### config.mk
export PLATFORM = ihp-sg13g2
export DESIGN_NAME = modbus_uart_rx
export DESIGN_NICKNAME = d
export VERILOG_FILES = /design/src/rtl/modbus_pkg.sv /design/src/rtl/modbus_silence_timer.sv /design/src/rtl/modbus_uart_rx.sv
export SDC_FILE = /design/constraint.sdc
export NUM_CORES = 1
export LEC_CHECK = 0
export ABC_AREA = 0
export BUFFER_PORTS_ARGS = -buffer_cell sg13g2_buf_2
export CAP_MARGIN = 25
export CORE_MARGIN = 35
export CORE_UTILIZATION = 45
export DETAILED_ROUTE_END_ITERATION = 8
export PLACE_DENSITY = 0.71
export SYNTH_ARGS = -nofsm -noshare
export SYNTH_HDL_FRONTEND = slang
export SYNTH_SLANG_ARGS = --single-unit
### constraint.sdc
create_clock -name clk -period 1.2 [get_ports clk]
set_input_delay 0.3 -clock clk [delete_from_list [all_inputs] [get_ports clk]]
set_output_delay 0.3 -clock clk [all_outputs]
set_load 0.05 [all_outputs]
### src/rtl/modbus_pkg.sv
// Shared types and constants for the Modbus RTU serial receiver.
// Parity modes, RX state encoding and the parity check helper.
package modbus_pkg;

  localparam int PARITY_NONE = 0;
  localparam int PARITY_EVEN = 1;
  localparam int PARITY_ODD  = 2;

  localparam int SILENCE_BITS_DEF = 39;

  typedef enum logic [2:0] {
    S_IDLE,
    S_START,
    S_DATA,
    S_PAR,
    S_STOP
  } rx_state_t;

  // Even/odd check across the data bits plus the received parity bit.
  function automatic logic parity_err(
    input int         mode,
    input logic [7:0] data,
    input logic       pbit
  );
    logic ones;
    ones = ^data ^ pbit;
    if (mode == PARITY_EVEN) return ones;
    if (mode == PARITY_ODD)  return ~ones;
    return 1'b0;
  endfunction

endpackage

### src/rtl/modbus_silence_timer.sv
// RTU end-of-frame detector: one pulse after TERM idle-high cycles.
// Armed by each committed byte, disarmed by its own pulse.
module modbus_silence_timer #(
  parameter int TERM = 624
) (
  input  logic clk,
  input  logic rst,
  input  logic arm,
  input  logic idle,
  output logic silence
);

  localparam int W = $clog2(TERM + 1);
  localparam logic [W-1:0] FULL = W'(TERM);
  localparam logic [W-1:0] LAST = W'(TERM - 1);

  logic [W-1:0] cnt;
  logic         armed;

  // Count idle cycles, saturate at TERM, pulse once per arming.
  always_ff @(posedge clk or negedge rst) begin
    if (!rst) begin
      cnt     <= '0;
      armed   <= 1'b0;
      silence <= 1'b0;
    end else begin
      silence <= 1'b0;
      if (!idle)
        cnt <= '0;
      else if (cnt != FULL)
        cnt <= cnt + 1'b1;
      if (arm) begin
        armed <= 1'b1;
      end else if (armed && idle && cnt == LAST) begin
        armed   <= 1'b0;
        silence <= 1'b1;
      end
    end
  end

endmodule

### src/rtl/modbus_uart_rx.sv
// Modbus RTU UART receiver with level/request byte handshake.
// Flags parity, framing and overflow per byte; emits RTU silence.
module modbus_uart_rx
  import modbus_pkg::*;
#(
  parameter int CLK_DIV      = 16,
  parameter int PARITY       = PARITY_EVEN,
  parameter int SILENCE_BITS = SILENCE_BITS_DEF
) (
  input  logic       clk,
  input  logic       rst,
  input  logic       rx,
  output logic [8:0] dataOut,
  output logic       dataReceived,
  input  logic       receiveReq,
  output logic       parityError,
  output logic       framingError,
  output logic       overflow,
  output logic       silence
);

  localparam int DW = $clog2(CLK_DIV);
  localparam logic [DW-1:0] DIV_LAST = DW'(CLK_DIV - 1);
  localparam logic [DW-1:0] DIV_HALF = DW'(CLK_DIV / 2 - 1);
  localparam bit HAS_PAR = (PARITY != PARITY_NONE);

  logic          s0;
  logic          s1;
  logic          rxs;
  logic [1:0]    fill;
  logic          rxs_d;
  logic          fall;
  rx_state_t     state;
  logic [DW-1:0] div;
  logic [2:0]    bitn;
  logic [7:0]    shreg;
  logic          pbit;
  logic          commit;
  logic          accept;

  assign rxs    = s1;
  assign fall   = rxs_d & ~rxs;
  assign commit = (state == S_STOP) && (div == '0);
  assign accept = receiveReq & dataReceived;

  // Two-flop synchroniser; rxs_d only trusts samples taken after reset,
  // so a line held low through reset needs a high before a start.
  always_ff @(posedge clk or negedge rst) begin
    if (!rst) begin
      s0    <= 1'b1;
      s1    <= 1'b1;
      fill  <= 2'b00;
      rxs_d <= 1'b0;
    end else begin
      s0    <= rx;
      s1    <= s0;
      fill  <= {fill[0], 1'b1};
      rxs_d <= rxs & fill[1];
    end
  end

  // Bit FSM plus byte commit and consumer handshake.
  always_ff @(posedge clk or negedge rst) begin
    if (!rst) begin
      state        <= S_IDLE;
      div          <= '0;
      bitn         <= '0;
      shreg        <= '0;
      pbit         <= 1'b0;
      dataOut      <= '0;
      dataReceived <= 1'b0;
      parityError  <= 1'b0;
      framingError <= 1'b0;
      overflow     <= 1'b0;
    end else begin
      unique case (state)
        S_IDLE: begin
          if (fall) begin
            state <= S_START;
            div   <= DIV_HALF;
          end
        end
        S_START: begin
          if (div != '0) begin
            div <= div - 1'b1;
          end else if (rxs) begin
            state <= S_IDLE;
          end else begin
            state <= S_DATA;
            div   <= DIV_LAST;
            bitn  <= '0;
          end
        end
        S_DATA: begin
          if (div != '0) begin
            div <= div - 1'b1;
          end else begin
            shreg <= {rxs, shreg[7:1]};
            div   <= DIV_LAST;
            bitn  <= bitn + 1'b1;
            if (bitn == 3'd7)
              state <= HAS_PAR ? S_PAR : S_STOP;
          end
        end
        S_PAR: begin
          if (div != '0) begin
            div <= div - 1'b1;
          end else begin
            pbit  <= rxs;
            div   <= DIV_LAST;
            state <= S_STOP;
          end
        end
        S_STOP: begin
          if (div != '0)
            div <= div - 1'b1;
          else
            state <= S_IDLE;
        end
        default: state <= S_IDLE;
      endcase

      if (commit) begin
        dataOut      <= {HAS_PAR ? pbit : 1'b0, shreg};
        parityError  <= parity_err(PARITY, shreg, pbit);
        framingError <= ~rxs;
        overflow     <= dataReceived & ~receiveReq;
        dataReceived <= 1'b1;
      end else if (accept) begin
        dataReceived <= 1'b0;
        parityError  <= 1'b0;
        framingError <= 1'b0;
        overflow     <= 1'b0;
      end
    end
  end

  modbus_silence_timer #(
    .TERM(SILENCE_BITS * CLK_DIV)
  ) u_sil (
    .clk    (clk),
    .rst    (rst),
    .arm    (commit),
    .idle   ((state == S_IDLE) && rxs),
    .silence(silence)
  );

endmodule
==> results.ini, run 1 <==
[cells_and_area]
fillers=459
antenna_cells=0
area_delta_synth_final_pct=12.2
post_route_cells_drive_above_1_share_pct=15.9
final_common_cell=dfrbpq_1
final_cell_mix=dfrbpq_1 (49), nor2_1 (21), buf_2 (21), buf_1 (19)
nets=245
final_area_sq_mm=0.00445
finalNonFillerCells=246

[clock_tree]
clk_latency_ns=0.23
clk_pin_slew_worst_paths_ns=0.05
cts_tree=built
postCtsHoldBufs=0
root_buffer=buf_4
clock_path_buffers=2
clock_sink_count=49
cts_buffers=9
h-tree-depth=3

[placed_design]
dpl.hpwl_um=4180
gp_congestion=0.488
io_buffer_count=17
placed_cells=226
pre_cts_ws_ns=0.0475
place_area_sq_mm=0.00423

[sta]
slew_headroom_pct=91.7
whs_ns=0.182
drv_fanout=0
timing_hold_violations_final=0
tightest_slew_ns=0.208
rsz0062_at_grt=yes
fmax_mhz=895
setup_violations=0
fin_skew_ns=0.00400
post-route-min-period_ns=1.12
finalCritPeriodShare_pct=93.1
drv_slew=0
worst_slack_ns=0.0825

[routing]
drc=0
wl_per_cell_um=23.0
viasPerCell=5.76
drt-total-wl_um=5660
initialDrtViolationCount=57
drtPass1Iterations=4
ant_nets=0
vias=1418

[run_status]
status=completed

[hold_path]
hold_class=input pin to register
hold_start=rx
whs_path_depth=2
min_to=s0

[global_routing]
grt_pass1_wl_um=8940
grt_usage_pct=2.99
antenna_found_initial=0
grt_pass1_vias=1440
overflow=0
grt_max_degree=9

[floorplan]
die_w_um=164
io_pins=18
die_area_sq_mm=0.0269
n_tap_cell=0
start_util_pct=46.7
floorplan.die.height_um=164
coreArea_sq_mm=0.00849
rows=24

[yosys]
postSynthCellCount=193
ys_types=27
syn-mean-instance-area_sq_um=20.5
ys_seq_elements=49
yosysSeqAreaShare_pct=60.6
syn_area_sq_mm=0.00396
syn_nets=197
yosys_warnings=1

[critical_path]
timing.rr.start=div[1]
crit-reg2reg-capture=shreg[6]
reg2reg_depth=5
worstSetupStartpointType=register
path_class=register to register
arrival_ns=1.23
crit_required_ns=1.31
startpoint=div[1]
crit_path_end_kind=register
rrSetupSlack_ns=0.08
critPathMaxFanout=5

[power_and_ir_drop]
ir_drop_uv=11200
leakagePower_nw=277
power_density_mw_per_mm2=790

[job]
maxCapViolCount=0

## worst max path at each step
stage,endpoint,depth (start not counted)
6_report,shreg[6],5
5_1_grt,parityError,7
4_1_cts,parityError,7
3_5_place_dp,parityError,8
3_3_place_gp,div[0],6
2_1_floorplan,shreg[6],6
## synthesized netlist by cell type
master	instances	share of area, %
nor4_1	1	0.27
nor3_2	2	0.82
buf_8	1	0.59
tiehi	1	0.18
nor2b_1	5	1.1
nand2_1	11	2.0
buf_4	5	1.8
xnor2_1	11	4.0
nor3_1	2	0.46
a22oi_1	2	0.55
xor2_1	7	2.6
nor2_1	22	4.0
dfrbpq_1	49	61
a221oi_1	1	0.37
or4_1	2	0.73
mux2_1	17	7.8
inv_1	10	1.4
o21ai_1	9	2.1
nand4_1	2	0.55
mux2_2	1	0.50
nand2b_2	1	0.37
and2_1	5	1.1
a21oi_1	11	2.5
nand3_1	10	2.3
a21o_1	2	0.64
buf_1	1	0.18
nand2b_1	2	0.46
## where the power goes
part           internal (mW)  switching (mW)
Combinational          0.194           0.232
Clock                  0.293           0.340
Sequential              2.36          0.0920
Total                   2.85           0.665
## cells by family after synthesis
group / Yosys count / synth area share, %
flops: 49 / 60.6
compound gates: 25 / 6.13
mux: 18 / 8.28
other cells: 1 / 0.183
buf+inv: 17 / 3.98
xor+xnor: 18 / 6.59
simple gates: 65 / 14.3
## routing by layer
layer   wire (um)  track usage, %  vias up  share of wire, %
Metal5          0               0        -                 0
Metal1          -               -      786                 -
Metal2       3250            7.43      620                57
Metal4         63               0        0               1.1
Metal3       2350            4.82       12                42
## worst max-delay path, stage by stage (launching register included)
cell      delay (ns)
dfrbpq_1        0.21
or4_1           0.22
nand2b_2        0.12
nor3_2          0.16
buf_2           0.14
mux2_1          0.16
## through the flow
stage	TNS [ns]	util [%]	power [mW]
global route	-0.0000114	52.4	3.66
global placement	0	49.9	2.89
floorplan	0	-	2.77
finish	0	52.4	3.51
CTS	0	51.9	3.52
detailed placement	0	49.9	2.89
## layout make-up
type / count / area, sq um / share of cell area, %
Sequential cell: 49 / 2400 / 54.0
Multi-Input combinational cell: 126 / 1400 / 31.5
Timing Repair Buffer: 44 / 414 / 9.30
Clock buffer: 9 / 131 / 2.94
Inverter: 10 / 54.4 / 1.22
Clock inverter: 7 / 38.1 / 0.857
Tie cell: 1 / 7.26 / 0.163
## sequential cells by signal, summed over array words and instances, names as in the netlist
signal / cells
dataReceived: 1
u_sil.cnt: 10
shreg: 8
overflow: 1
div: 4
bitn: 3
fill: 2
dataOut: 9
s0: 1
state: 3
rxs_d: 1
parityError: 1
pbit: 1
framingError: 1
rxs: 1
u_sil.silence: 1
u_sil.armed: 1
## repair_timing
item / 4_1_cts / 5_1_grt
setup buffers: 0 / 4
gates resized for setup: 0 / 5
setup endpoints to repair: 0 / 18
Note: power is estimated with default switching activity, not from simulation.
==> run 2, diff against run 1 <==
--- a/config.mk
+++ b/config.mk
@@ -10,8 +10,10 @@
 export CAP_MARGIN = 25
 export CORE_MARGIN = 35
 export CORE_UTILIZATION = 45
+export CTS_CLUSTER_DIAMETER = 120
 export DETAILED_ROUTE_END_ITERATION = 8
 export PLACE_DENSITY = 0.71
+export RECOVER_POWER = 100
 export SYNTH_ARGS = -nofsm -noshare
 export SYNTH_HDL_FRONTEND = slang
 export SYNTH_SLANG_ARGS = --single-unit
==> results.ini, run 2 (same netlist as run 1, synthesis figures left out) <==
[routing]
viasPerCell=5.78
wl_per_cell_um=22.7
initialDrtViolationCount=70
ant_nets=0
drt-total-wl_um=5590
drc=0
drtPass1Iterations=4
vias=1421

[placed_design]
gp_congestion=0.488
dpl.hpwl_um=4180
io_buffer_count=17

[hold_path]
hold_class=input pin to register

[cells_and_area]
antenna_cells=0
final_cell_mix=dfrbpq_1 (49), buf_1 (37), nor2_1 (21), inv_1 (17), mux2_1 (17)
area_delta_synth_final_pct=10.3
largest_reg_flops=10
largestRegisters=u_sil.cnt: 10 flops, dataOut: 9 flops, shreg: 8 flops
largest-register=u_sil.cnt
final_common_cell=dfrbpq_1
post_route_cells_drive_above_1_share_pct=8.54
nets=245

[sta]
setup_violations=0
fmax_mhz=887
slew_headroom_pct=90.5
rsz0062_at_grt=yes
setup_tns_ns=0
post-route-min-period_ns=1.13
timing_hold_violations_final=0
finalCritPeriodShare_pct=94.0
drv_slew=0
fin_skew_ns=0.00444
tightest_slew_ns=0.238
drv_fanout=0

[critical_path]
max_stage_delay_ns=0.22
slowest_stage=or4_1
path_class=register to register
critPathTopFamily=simple AND/OR/NAND/NOR gates
arrival_ns=1.24
crit_path_end_kind=register
critPathMaxFanout=5
cp.buffers_inverters=1
worstPathCellList=or4_1 > nand2b_2 > nor3_2 > buf_2 > mux2_2
crit_required_ns=1.31
worstSetupStartpointType=register

[global_routing]
grt_max_degree=9
grtUsagemetal4_pct=0
top_usage_layer=Metal2
grt_pass1_vias=1440
grt_pass1_wl_um=8940
grtUsagemetal2_pct=7.43
overflow=0
antenna_found_initial=0
use_metal3_pct=4.82
grt_usage_pct=2.99

[clock_tree]
cts_tree=built
postCtsHoldBufs=0
clock_path_buffers=2
cts_buffers=9
clk_latency_ns=0.23
clk_pin_slew_worst_paths_ns=0.05
root_buffer=buf_4
clock_sink_count=49
h-tree-depth=3

[power_and_ir_drop]
leakagePower_nw=277
total_power_mw=3.51
ir_drop_uv=11000
power_density_mw_per_mm2=802

[floorplan]
coreArea_sq_mm=0.00849
die_w_um=164
floorplan.die.height_um=164
io_pins=18
rows=24
die_area_sq_mm=0.0269
n_tap_cell=0
start_util_pct=46.7

[job]
maxCapViolCount=0

[run_status]
status=completed

[run 2: final timing paths]
kind	startpoint	end	slack [ns]	cells after the start
max	div[1]	shreg[0]	0.07	5
min	rx	s0	0.18	2
max reg2reg	div[1]	shreg[0]	0.07	5
min reg2reg	fill[0]	fill[1]	0.20	0
max in group asynchronous	rst	u_sil.silence	0.34	3
min in group asynchronous	rst	div[3]	0.40	1
[run 2: repair_timing]
| action | CTS | global route |
|---|---|---|
| setup buffers | 0 | 4 |
| gates resized for setup | 0 | 5 |
| hold endpoints to repair | 0 | 0 |
| endpoints found under the setup margin | 0 | 18 |
[run 2: final cells by class]
class,count,area (sq um)
clock buffer,9,131
clock inverter,7,38.1
fill,477,4120
inverter,10,54.4
multi-input combinational,126,1400
sequential,49,2400
tie,1,7.26
timing repair buffer,44,337
[run 2: through the flow]
step	hold WS [ns]	util, %	instances	cell area [sq um]	setup slack, ns
2_1_floorplan	0.184	-	193	3960	0.0797
5_1_grt	0.161	51.5	246	4370	-0.0000114
3_5_place_dp	0.185	49.9	226	4230	0.0475
6_report	0.182	51.5	246	4370	0.0725
4_1_cts	0.175	51.9	242	4400	0.0251
3_3_place_gp	0.184	49.9	226	4230	0.0767
[run 2: report_power, final]
| part | switching [mW] | total, mW | internal [mW] |
|---|---|---|---|
| clock | 0.343 | 0.636 | 0.294 |
| combinational | 0.232 | 0.418 | 0.187 |
| sequential | 0.0912 | 2.45 | 2.36 |
| total | 0.665 | 3.51 | 2.84 |
[run 2: per-layer routing]
metal / vias up / wire length (um)
Metal2: 614 / 3210
Metal3: 20 / 2300
Metal4: 0 / 81
Metal1: 787 / -
Metal5: - / 0
==> run 3, diff against run 2 <==
--- a/config.mk
+++ b/config.mk
@@ -9,11 +9,12 @@
 export BUFFER_PORTS_ARGS = -buffer_cell sg13g2_buf_2
 export CAP_MARGIN = 25
 export CORE_MARGIN = 35
-export CORE_UTILIZATION = 45
+export CORE_UTILIZATION = 35
 export CTS_CLUSTER_DIAMETER = 120
 export DETAILED_ROUTE_END_ITERATION = 8
-export PLACE_DENSITY = 0.71
+export PLACE_DENSITY = 0.59
 export RECOVER_POWER = 100
 export SYNTH_ARGS = -nofsm -noshare
 export SYNTH_HDL_FRONTEND = slang
+export SYNTH_HIERARCHICAL = 1
 export SYNTH_SLANG_ARGS = --single-unit
==> results.ini, run 3 <==
[power_and_ir_drop]
leakagePower_nw=418
power_density_mw_per_mm2=812
ir_drop_uv=4620

[sta]
rsz0062_at_grt=no
drv_fanout=0
fin_skew_ns=0.00517
setup_violations=0
post-route-min-period_ns=1.11
finalCritPeriodShare_pct=92.7
fmax_mhz=899
tightest_slew_ns=0.237
slew_headroom_pct=90.5
drv_slew=0
timing_hold_violations_final=0
whs_ns=0.168
worst_slack_ns=0.0870
setup_tns_ns=0

[clock_tree]
cts_buffers=9
clk_latency_ns=0.24
clk_pin_slew_worst_paths_ns=0.05
h-tree-depth=3
postCtsHoldBufs=0
root_buffer=buf_4
clock_path_buffers=2
clock_sink_count=49
cts_tree=built

[cells_and_area]
largest_reg_flops=10
area_delta_synth_final_pct=11.0
post_route_cells_drive_above_1_share_pct=7.00
largestRegisters=u_sil/cnt: 10 flops, dataOut: 9 flops, shreg: 8 flops
nets=256
largest-register=u_sil/cnt
antenna_cells=0
final_common_cell=dfrbpq_1
final_cell_mix=dfrbpq_1 (48), buf_1 (46), mux2_1 (20), inv_1 (19)

[floorplan]
die_w_um=177
rows=27
start_util_pct=36.8
die_area_sq_mm=0.0314
coreArea_sq_mm=0.0109
io_pins=18
n_tap_cell=0
floorplan.die.height_um=177

[critical_path]
crit_required_ns=1.31
cp.buffers_inverters=0
critPathTopFamily=simple AND/OR/NAND/NOR gates
max_stage_delay_ns=0.26
worstPathCellList=or4_1 > o21ai_1 > a22oi_1 > and2_2 > a21oi_1
worstSetupStartpointType=register
path_class=register to register
slowest_stage=or4_1
crit_path_end_kind=register
arrival_ns=1.22
critPathMaxFanout=6

[routing]
initialDrtViolationCount=98
drtPass1Iterations=4
viasPerCell=5.87
drt-total-wl_um=5970
drc=0
wl_per_cell_um=23.2
vias=1508
ant_nets=0

[global_routing]
grt_pass1_wl_um=9680
grt_max_degree=9
antenna_found_initial=0
overflow=0
grt_usage_pct=2.72
grt_pass1_vias=1585

[yosys]
ys_seq_elements=49
syn_area_sq_mm=0.00402
postSynthCellCount=197
synth_top_area_share_pct=59.6
synth_ff_type=dfrbpq_1
yosysSeqAreaShare_pct=59.6
yosysTopAreaCell=dfrbpq_1
yosys_warnings=4
synth.cells.most_frequent=dfrbpq_1 (49), mux2_1 (20), nor2_1 (14), a21oi_1 (13), nand3_1 (13)
syn-mean-instance-area_sq_um=20.4
yosysMostFrequentCell=dfrbpq_1
yosys-top-cells-area=dfrbpq_1 (60%), mux2_1 (9.0%), xnor2_1 (3.2%)
syn_nets=201
ys_types=29

[placed_design]
io_buffer_count=17
gp_congestion=0.478
dpl.hpwl_um=4390
pre_cts_ws_ns=0.0575

[hold_path]
hold_class=input pin to register

[run_status]
status=completed

[job]
maxCapViolCount=0

[run 3: cell count changes in the layout (fill, tap and decap cells not counted), sizes merged, moves of 3 or more]
cell | previous run | this run
nor2 | 22 | 14
buf | 53 | 59
xor2 | 7 | 3
nand2 | 11 | 8
nand3 | 10 | 13
nand3b | 0 | 3
nor3 | 4 | 1
o21ai | 9 | 12
or2 | 0 | 3
[run 3: what timing repair did]
action | 4_1_cts | 5_1_grt
setup endpoints to repair | 0 | 13
gates resized for setup | 0 | 2
setup buffers | 0 | 7
[run 3: worst paths after layout]
path | from | slack, ns | endpoint | depth (start not counted)
hold / removal | rx | 0.17 | s0 | 2
max in group asynchronous | rst | 0.28 | u_sil/silence | 3
min in group asynchronous | rst | 0.37 | div[3] | 1
setup reg to reg | div[3] | 0.09 | div[0] | 5
setup / recovery | div[3] | 0.09 | div[0] | 5
hold reg to reg | fill[0] | 0.19 | fill[1] | 0
[run 3: metal layers]
metal,up-vias,wire length [um],track usage (%)
Metal1,833,-,-
Metal2,663,3340,6.83
Metal3,12,2600,4.31
Metal4,0,35,0
Metal5,-,0,0
[run 3: logic make-up after synthesis]
kind of cell / share of synthesized area, %
xor+xnor: 4.33
flops: 59.6
compound gates: 6.81
other cells: 0.180
mux: 9.02
simple gates: 16.1
buf+inv: 3.88
[run 3: worst reg2reg max path: stages (launching register included)]
cell and delay (ns):
dfrbpq_2 0.20, or4_1 0.26, o21ai_1 0.12, a22oi_1 0.17
and2_2 0.14, a21oi_1 0.08
[run 3: cell type report]
| cell class | instances | area [sq um] |
|---|---|---|
| fillers | 685 | 6460 |
| flip-flops and latches | 49 | 2400 |
| multi-input cells | 129 | 1460 |
| repair buffers | 50 | 370 |
| clock buffers | 9 | 131 |
| inverters | 12 | 65.3 |
| clock inverters | 7 | 38.1 |
| tie cells | 1 | 7.26 |
[run 3: stage by stage]
| step | util [%] | cells | power (mW) | instance area [sq um] |
|---|---|---|---|---|
| 5_1_grt | 40.9 | 257 | 3.78 | 4470 |
| 4_1_cts | 41.1 | 250 | 3.64 | 4490 |
| 3_3_place_gp | 39.5 | 234 | 2.98 | 4320 |
| 3_5_place_dp | 39.5 | 234 | 2.99 | 4320 |
| 6_report | 40.9 | 257 | 3.63 | 4470 |
| 2_1_floorplan | - | 197 | 2.84 | 4030 |
[run 3: report_power, final]
group / switching (mW) / internal [mW] / total (mW)
Sequential: 0.0820 / 2.39 / 2.47
Clock: 0.362 / 0.294 / 0.656
Combinational: 0.284 / 0.217 / 0.501
Total: 0.727 / 2.90 / 3.63
